[src/rtl/mac_seq_ctrl.sv]
// rtl/mac_seq_ctrl.sv - weight/activation sequencer with credit flow control for the systolic MAC array
// Optional MAC_SEQ_SKEW_EN: diagonal per-lane activation skew and a longer flush.
module mac_seq_ctrl #(
  parameter int DW      = 8,
  parameter int WW      = 8,
  parameter int ROW     = 8,
  parameter int COLUMN  = 6,
  parameter int ARR_LAT = 9,
  parameter int CREDITS = 4
) (
  input  logic                 clk,
  input  logic                 rst_n,
  input  logic                 start,
  input  logic [15:0]          cfg_nvec,
  output logic                 busy,
  output logic                 done,
  input  logic [COLUMN*WW-1:0] wt_data,
  input  logic                 wt_valid,
  output logic                 wt_ready,
  input  logic [ROW*DW-1:0]    act_data,
  input  logic                 act_valid,
  output logic                 act_ready,
  output logic [COLUMN*WW-1:0] w,
  output logic [COLUMN-1:0]    w_en,
  output logic [ROW*DW-1:0]    mac_m_data,
  output logic                 mac_m_valid,
  output logic                 mac_m_first,
  output logic                 mac_m_last,
  output logic                 res_valid,
  output logic                 res_first,
  output logic                 res_last,
  input  logic                 res_pop
);

  localparam int WCW = $clog2(ROW) + 1;
  localparam logic [WCW-1:0] WLAST    = WCW'(ROW - 1);
  localparam logic [WCW-1:0] DLAST    = WCW'(ROW - 2);
  localparam logic [3:0]     CRED_MAX = 4'(CREDITS);

  typedef enum logic [2:0] {IDLE, WLOAD, WDRAIN, STREAM, FLUSH, DONE} state_t;

  state_t            state, state_n;
  logic [15:0]       nvec, vcnt;
  logic [WCW-1:0]    wcnt, dcnt;
  logic [3:0]        credits;
  logic [ROW*DW-1:0] act_q;
  logic [2:0]        tag_pipe [ARR_LAT];
  logic              wt_acc, act_acc, last_vec, credit_inc, flush_go, count_en;

  assign last_vec   = (vcnt == nvec - 16'd1);
  assign wt_acc     = wt_valid & wt_ready;
  assign act_acc    = act_valid & act_ready;
  assign credit_inc = res_pop && (credits != CRED_MAX);

`ifdef MAC_SEQ_SKEW_EN
  logic flush_tail;

  // After res_last the upper lanes still have ROW-1 skewed beats inside the array.
  always_ff @(posedge clk or negedge rst_n) begin
    if (!rst_n)                flush_tail <= 1'b0;
    else if (state != FLUSH)   flush_tail <= 1'b0;
    else if (res_last)         flush_tail <= 1'b1;
  end

  assign flush_go = flush_tail && (dcnt == DLAST);
  assign count_en = (state == WDRAIN) || (flush_tail && (state == FLUSH));
`else
  assign flush_go = res_last;
  assign count_en = (state == WDRAIN);
`endif

  always_ff @(posedge clk or negedge rst_n) begin
    if (!rst_n) state <= IDLE;
    else        state <= state_n;
  end

  always_comb begin
    state_n   = state;
    busy      = 1'b0;
    done      = 1'b0;
    wt_ready  = 1'b0;
    act_ready = 1'b0;
    case (state)
      IDLE: begin
        if (start) state_n = WLOAD;
      end
      WLOAD: begin
        busy     = 1'b1;
        wt_ready = 1'b1;
        if (wt_valid && (wcnt == WLAST)) state_n = WDRAIN;
      end
      WDRAIN: begin
        busy = 1'b1;
        if (dcnt == DLAST) state_n = (nvec == 16'd0) ? DONE : STREAM;
      end
      STREAM: begin
        busy      = 1'b1;
        act_ready = (credits != 4'd0);
        if (act_valid && (credits != 4'd0) && last_vec) state_n = FLUSH;
      end
      FLUSH: begin
        busy = 1'b1;
        if (flush_go) state_n = DONE;
      end
      DONE: begin
        done    = 1'b1;
        state_n = IDLE;
      end
      default: state_n = IDLE;
    endcase
  end

  always_ff @(posedge clk or negedge rst_n) begin
    if (!rst_n) begin
      nvec        <= '0;
      vcnt        <= '0;
      wcnt        <= '0;
      dcnt        <= '0;
      credits     <= CRED_MAX;
      w           <= '0;
      w_en        <= '0;
      act_q       <= '0;
      mac_m_valid <= 1'b0;
      mac_m_first <= 1'b0;
      mac_m_last  <= 1'b0;
    end else begin
      w_en        <= '0;
      mac_m_valid <= 1'b0;
      mac_m_first <= 1'b0;
      mac_m_last  <= 1'b0;
      if (state == IDLE && start) begin
        nvec <= cfg_nvec;
        wcnt <= '0;
        vcnt <= '0;
      end
      if (wt_acc) begin
        w    <= wt_data;
        w_en <= '1;
        wcnt <= wcnt + 1'b1;
      end
      dcnt <= count_en ? dcnt + 1'b1 : '0;
      if (act_acc) begin
        act_q       <= act_data;
        mac_m_valid <= 1'b1;
        mac_m_first <= (vcnt == 16'd0);
        mac_m_last  <= last_vec;
        vcnt        <= vcnt + 16'd1;
      end
      // A pop against a full credit pool is spurious and dropped before netting.
      case ({credit_inc, act_acc})
        2'b10:   credits <= credits + 4'd1;
        2'b01:   credits <= credits - 4'd1;
        default: credits <= credits;
      endcase
    end
  end

  // The array cannot stall, so the tag pipe shifts every cycle.
  always_ff @(posedge clk or negedge rst_n) begin
    if (!rst_n) begin
      for (int i = 0; i < ARR_LAT; i++) tag_pipe[i] <= '0;
    end else begin
      tag_pipe[0] <= {mac_m_valid, mac_m_first, mac_m_last};
      for (int i = 1; i < ARR_LAT; i++) tag_pipe[i] <= tag_pipe[i-1];
    end
  end

  assign {res_valid, res_first, res_last} = tag_pipe[ARR_LAT-1];

`ifdef MAC_SEQ_SKEW_EN
  for (genvar i = 0; i < ROW; i++) begin : g_lane
    if (i == 0) begin : g_direct
      assign mac_m_data[DW-1:0] = act_q[DW-1:0];
    end else begin : g_delay
      logic [DW-1:0] dly [i];
      always_ff @(posedge clk or negedge rst_n) begin
        if (!rst_n) begin
          for (int j = 0; j < i; j++) dly[j] <= '0;
        end else begin
          dly[0] <= act_q[i*DW +: DW];
          for (int j = 1; j < i; j++) dly[j] <= dly[j-1];
        end
      end
      assign mac_m_data[i*DW +: DW] = dly[i-1];
    end
  end
`else
  assign mac_m_data = act_q;
`endif

endmodule

[config.mk]
export PLATFORM = ihp-sg13g2
export DESIGN_NAME = mac_seq_ctrl
export DESIGN_NICKNAME = d
export VERILOG_FILES = /design/src/rtl/mac_seq_ctrl.sv
export SDC_FILE = /design/constraint.sdc
export NUM_CORES = 1
export LEC_CHECK = 0
export BUFFER_PORTS_ARGS = -buffer_cell sg13g2_buf_4
export CAP_MARGIN = 5
export CORE_MARGIN = 20
export CORE_UTILIZATION = 47
export CTS_CLUSTER_SIZE = 5
export DETAILED_ROUTE_END_ITERATION = 12
export HOLD_SLACK_MARGIN = 0.03
export PLACE_DENSITY = 0.78
export RECOVER_POWER = 25
export REMOVE_ABC_BUFFERS = 1
export SETUP_SLACK_MARGIN = 0.15
export SYNTH_ARGS = -nofsm -noshare
export SYNTH_HDL_FRONTEND = slang
export SYNTH_SLANG_ARGS = --single-unit
export TNS_END_PERCENT = 50
[constraint.sdc]
create_clock -name clk -period 1.35 [get_ports clk]
set_input_delay 0.135 -clock clk [delete_from_list [all_inputs] [get_ports clk]]
set_output_delay 0.135 -clock clk [all_outputs]
set_load 0.1 [all_outputs]
==> metrics.txt, run 1 <==
Post-synth top flop dfrbpq_1; Worst Path Arrival 1.66 ns; Peak VDD IR 17290 uV; Post-Syn Area between 10000 and 15000 um^2; Seq/Total Area, Yosys between 60% and 70%; Final Hold Viols 0; fin crit share 105.4%; # placed instances about 950; via count about 7000; total die area about 47000 um^2; root buffer cell buf_8; Setup WS post-layout -0.07333 ns; drt drc 0; post-synth top area cell dfrbpq_1; area grow syn2layout 62.86%; Area after DPL between 15000 and 20000 um^2; DR WL/cell 34.84 um; RSZ-0062 raised after global routing yes; Net Sw Frac 37.87%; Clock Path Buffers 3; number of max-cap violations 0; final non-filler cell area roughly 24000 um^2; diode count 0; RD Place Congestion 0.5558; worst reg2reg setup slack -0.07 ns; synth warn 1; row cnt 45; H-tree levels 5; r2r endpoint state[2]$_DFFE_PN0P_; share of layout cells above drive strength 1 between 30% and 40%; global-route wire length before repair between 50000 and 60000 um; clock-pin transition on the worst setup and hold timing paths 0.03 ns; failing checks fanout limit, setup timing; first drt pass iteration count 4; Total GRT Usage ~11%; Comb power frac between 40% and 50%; die height around 220 um; count leader, synth dfrbpq_1; CTS Buf Count about 50; fmax 702.6 MHz; DRT Wirelength approximately 41000 um; sum of negative setup slack -0.1545 ns; effective utilization at floorplan roughly 49%; relative slew slack between 80 and 90%; R2R Path Start nvec[0]$_DFFE_PN0P_; switching power about 12 mW; CP Data Required Time about 1.6 ns; initial drt markers ~380; PortBufs 261; antenna viol nets, final 0; Placeable Area around 30000 um^2; CTS tree done; Reg power frac a little under two fifths; Hold Path Class in2reg; Setup crit end kind flip-flop; Non-Filler Instances between 1000 and 1500; Mapped Avg Cell Area ~24 um^2; slew at the pin closest to its max-slew limit 0.2528 ns; Pwr Density 1309 nW/um^2; nets between 1000 and 1500; Leakage slightly below 700 nW; Post-DP HPWL roughly 26000 um; Crit Path Category reg2reg; number of antenna violations at the first check in global routing 0; Clock power frac between 10% and 20%; min cycle time layout approximately 1.4 ns; worst-path fanout max 3; Slew Viols, Final 0; Die X roughly 220 um; CTS Sinks 190; pins over their fanout limit 1; worst reg-to-reg path cell count 7; Final Core Density 79.20%; post-synth top area share 64.05%; internal power roughly 19 mW; final setup fails 4; fillers approximately 930; crit start category flip-flop; TAP cells 0; total grt overflow 0; Critical Path Sink state[2]$_DFFE_PN0P_; largest net degree at the start of global routing 17; clock latency on the worst-skew pair 0.37 ns; Syn Inst Count a little over 600; Setup crit start nvec[0]$_DFFE_PN0P_; leading post-synthesis cells by cell area dfrbpq_1 64%, mux2_1 17%, o21ai_1 2.2%; via density per instance roughly 6; synth unique cells 31; Clock Skew 0.007069 ns; Ports ~260; vias in the first global route 7142; Synth top cells by count 190 x dfrbpq_1, 136 x mux2_1, 36 x o21ai_1; status finished with violations; Yosys reg bits 190
-- placed cells by master (no fill, tap or decap), types with 4 or more instances in the layout --
cell type,netlist,layout
nand2_2,0,4
nand4_1,6,6
a21o_1,5,5
inv_1,9,10
buf_4,2,259
nand2_1,23,19
a21oi_1,24,18
nand2b_1,8,8
dlygate4sd3_1,0,130
nor3_1,13,10
dfrbpq_2,0,11
nor4_1,12,8
nor2b_1,15,12
nor2_1,23,18
and2_1,8,5
buf_1,26,104
nor2_2,0,5
buf_16,0,28
nor4_2,2,6
xnor2_1,9,9
a21oi_2,0,6
mux2_1,136,136
buf_8,0,54
xor2_1,13,13
or2_1,5,5
dfrbpq_1,190,179
buf_2,19,17
o21ai_1,36,36
nand3_1,16,16
-- timing repair --
item                       CTS  global route
setup endpoints to repair   94           122
hold buffers               130             0
gates resized for setup     47            72
pin swaps                   13            32
gates cloned                 0             0
hold endpoints to repair   132             0
setup buffers               12            26
-- flip-flops by register name (all words and copies together) (netlist names) --
signal       flops
mac_m_data      64
w               48
tag_pipe        24
nvec            16
vcnt            16
credits          4
dcnt             4
wcnt             4
state            3
mac_m_first      1
mac_m_last       1
mac_m_valid      1
res_first        1
res_last         1
res_valid        1
w_en             1
-- how the worst min path moves through the flow --
stage                     depth (start not counted)                endpoint                    from
after CTS                                         4  credits[0]$_DFFE_PN0P_                 res_pop
after floorplan                                   0     res_first$_DFF_PN0_   tag_pipe[4]$_DFF_PN0_
final                                             4  credits[0]$_DFFE_PN0P_                 res_pop
after global placement                            0   tag_pipe[7]$_DFF_PN0_  tag_pipe[10]$_DFF_PN0_
after detailed placement                          0  tag_pipe[17]$_DFF_PN0_  tag_pipe[20]$_DFF_PN0_
after global routing                              4  credits[0]$_DFFE_PN0P_                 res_pop
-- power groups by stage --
stage	Clock [mW]	Sequential, mW	Combinational [mW]
floorplan	0	17.5	2.91
global placement	0	11.6	12.3
detailed placement	0	11.7	12.5
CTS	5.28	11.7	13.0
global route	5.57	12.0	14.3
finish	5.32	11.8	13.8
-- cells by family after synthesis --
| kind of cell | share of synthesized area [%] |
|---|---|
| buf+inv | 3.071 |
| simple gates | 9.251 |
| flops | 64.05 |
| mux | 16.98 |
| xor+xnor | 2.197 |
| compound gates | 4.457 |
-- cell type report --
class                   instances  area (um^2)  share of cell area (%)
multi-input cells             370         4930                   20.83
clock inverters                 2        10.89                 0.04599
repair buffers                543         7831                   33.09
inverters                      10        65.32                  0.2760
clock buffers                  49         1504                   6.355
flip-flops and latches        190         9328                   39.41
-- stage by stage --
step / setup WS, ns / total power [mW] / hold WS (ns)
CTS: -0.02085 / 30.06 / 0.07724
global route: -0.1297 / 31.87 / 0.08990
detailed placement: -0.07146 / 24.24 / 0.1842
global placement: 0.04298 / 23.99 / 0.1840
floorplan: -1.224 / 20.44 / 0.1836
finish: -0.07333 / 30.99 / 0.08820
-- per-layer routing --
metal	part of all wire [%]	routed length (um)	track usage, %
Metal2	54	22100	29.28
Metal3	42	17010	16.29
Metal5	0.0074	3	0
Metal4	3.5	1438	0.2771
-- critical path: stages, from the launching register on --
cell and delay [ns]:
dfrbpq_2 0.19, buf_1 0.07, or4_1 0.25, xnor2_1 0.13, nor3_1 0.18, nand4_1 0.13
or4_1 0.25, a22oi_1 0.10
Power figures use the tool's default switching activity.
==> run 2: changes to the inputs <==
MAX_ROUTING_LAYER = Metal4   (was not set)
TNS_END_PERCENT = not set   (was 50)
==> run 2 against run 1 <==
Compared with the run above: critical endpoint unchanged; register-to-register slack gained 0.02 ns; critical path type unchanged; the run still ends with fanout limit, setup timing unresolved; critical path depth grew 1; non-clock buffer count grew 2; die area is the same; via count grew 0.29%; largest power group unchanged; routed wire length grew 2.2%; core utilization grew 0.44 points; combinational power is essentially flat; hold slack is essentially flat.
==> metrics.txt, run 2 (synthesis results as in run 1) <==
relative slew slack 89.50% (-0.42 points); drt drc 0 (unchanged); Post-DP HPWL 26060 um (unchanged); Total GRT Usage 15.34% (+4.2 points); Final Core Density 79.64% (+0.44 points); pins over their fanout limit 1 (unchanged); critical path's slowest cell or4_1; diode count 0 (unchanged); sum of negative setup slack -0.1095 ns (+0.04504 ns); share of layout cells above drive strength 1 35.51% (+0.80 points); TAP cells 0 (unchanged); Hold Path Class in2reg; fmax 714.0 MHz (+1.6%); clock-pin transition on the worst setup and hold timing paths 0.03 ns (about the same); crit start category flip-flop; Area after DPL 18950 um^2 (unchanged); Placement Setup Slack -0.07146 ns (unchanged); failing checks fanout limit, setup timing; commonest non-fill, non-tap cell in the layout buf_4; DR WL/cell 35.54 um (+2.0%); RSZ-0062 raised after global routing yes; Crit Path Category reg2reg; first drt pass iteration count 4 (unchanged); CTS Sinks 190 (unchanged); Peak VDD IR 27650 uV (+60%); total die area 46590 um^2 (unchanged); root buffer cell buf_8; Setup crit end kind flip-flop; Worst Path Arrival 1.64 ns (-0.02 ns); PortBufs 261 (unchanged); CP Data Required Time 1.59 ns (about the same); final hold slack 0.08800 ns (-0.0001957 ns); clock latency on the worst-skew pair 0.37 ns (about the same); fillers 926 (-0.86%); area grow syn2layout 63.76%; Ports 262 (unchanged); DRT Wirelength 41440 um (+2.2%); CP delay by family, top simple AND/OR/NAND/NOR gates; cell mode on critical path buf_2; total grt overflow 0 (unchanged); effective utilization at floorplan 48.63% (unchanged); H-tree levels 5 (unchanged); nets 1300 (+0.15%); worst-path fanout max 4 (+1); RD Place Congestion 0.6937 (+25%); worst-path cell chain nor4_2 -> buf_2 -> buf_2 -> nand4_1 -> mux2_1 -> o21ai_1 -> or4_1 -> a22oi_1; Pwr Density 1309 nW/um^2 (about the same); Die X 215.8 um (unchanged); CTS tree done; worst path bufs/invs 2 (+1); via density per instance 5.997 (+0.11%); number of antenna violations at the first check in global routing 0 (unchanged); Final Hold Viols 0 (unchanged); row cnt 45 (unchanged); largest net degree at the start of global routing 17 (unchanged); commonest cells after routing, fill and taps aside 259 x buf_4, 179 x dfrbpq_1, 136 x mux2_1; final non-filler cell area 23800 um^2 (+0.55%); min cycle time layout 1.401 ns (-0.02272 ns); CTS Buf Count 49 (unchanged); global-route wire length before repair 57730 um (+0.43%); die height 215.8 um (unchanged); status finished with violations; max reg flops 64 (unchanged); final setup fails 4 (unchanged); number of max-cap violations 0 (unchanged); antenna viol nets, final 0 (unchanged); Placeable Area 29880 um^2 (unchanged); via count 6993 (+0.29%); Slew Viols, Final 0 (unchanged); Clock Skew 0.008271 ns (+0.001202 ns); Leakage 685.4 nW (-0.73%); Clock Path Buffers 3 (unchanged); initial drt markers 389 (+2.6%); vias in the first global route 7198 (+0.78%); Setup WS post-layout -0.05061 ns (+0.02272 ns); slew at the pin closest to its max-slew limit 0.2633 ns (+0.01055 ns); crit-path max cell delay 0.20 ns (-0.05 ns); fin crit share 103.7% (-1.7 points)
## run 2: layout make-up
type	count	area (um^2)	share of cell area (%)
clock buffers	49	1504	6.320
clock inverters	2	10.89	0.04574
inverters	10	67.13	0.2821
multi-input cells	370	4959	20.84
flip-flops and latches	190	9328	39.19
repair buffers	545	7931	33.32
## run 2: worst paths after layout
path	from	end	slack (ns)	cells past startpoint
max in group asynchronous	rst_n	w[13]$_DFFE_PN0P_	0.04	5
min	res_pop	credits[0]$_DFFE_PN0P_	0.09	4
min reg2reg	tag_pipe[10]$_DFF_PN0_	tag_pipe[7]$_DFF_PN0_	0.19	0
min in group asynchronous	rst_n	nvec[11]$_DFFE_PN0P_	0.49	2
max reg2reg	nvec[0]$_DFFE_PN0P_	state[2]$_DFFE_PN0P_	-0.05	8
max	nvec[0]$_DFFE_PN0P_	state[2]$_DFFE_PN0P_	-0.05	8
## run 2: metrics by stage
| stage | total power [mW] | std cells |
|---|---|---|
| 2_1_floorplan | 20.44 | 570 |
| 3_3_place_gp | 23.99 | 945 |
| 3_5_place_dp | 24.24 | 945 |
| 4_1_cts | 30.06 | 1138 |
| 5_1_grt | 32.02 | 1166 |
| 6_report | 31.14 | 1166 |
## run 2: tightest hold or removal path, stage by stage
cell and delay [ns]:
buf_4 0.07, inv_1 0.07, a21oi_1 0.09, xnor2_1 0.05
## run 2: what timing repair did
action,CTS,global route
setup buffers,12,28
setup endpoints to repair,94,122
resized for setup,47,86
hold endpoints to repair,132,0
pin swaps,13,32
hold buffers,130,0
## run 2: where the power goes
group | internal [mW] | switching [mW] | total [mW]
clock network | 3.52 | 1.80 | 5.32
logic | 5.00 | 8.96 | 14.0
registers | 10.8 | 1.06 | 11.9
## run 2: per-layer routing
| metal | vias to the layer above | wire length (um) | global-route usage, % |
|---|---|---|---|
| Metal5 | - | 0 | - |
| Metal2 | 3367 | 22720 | 29.14 |
| Metal1 | 3419 | - | - |
| Metal3 | 207 | 17380 | 16.31 |
| Metal4 | 0 | 1348 | 0.2962 |
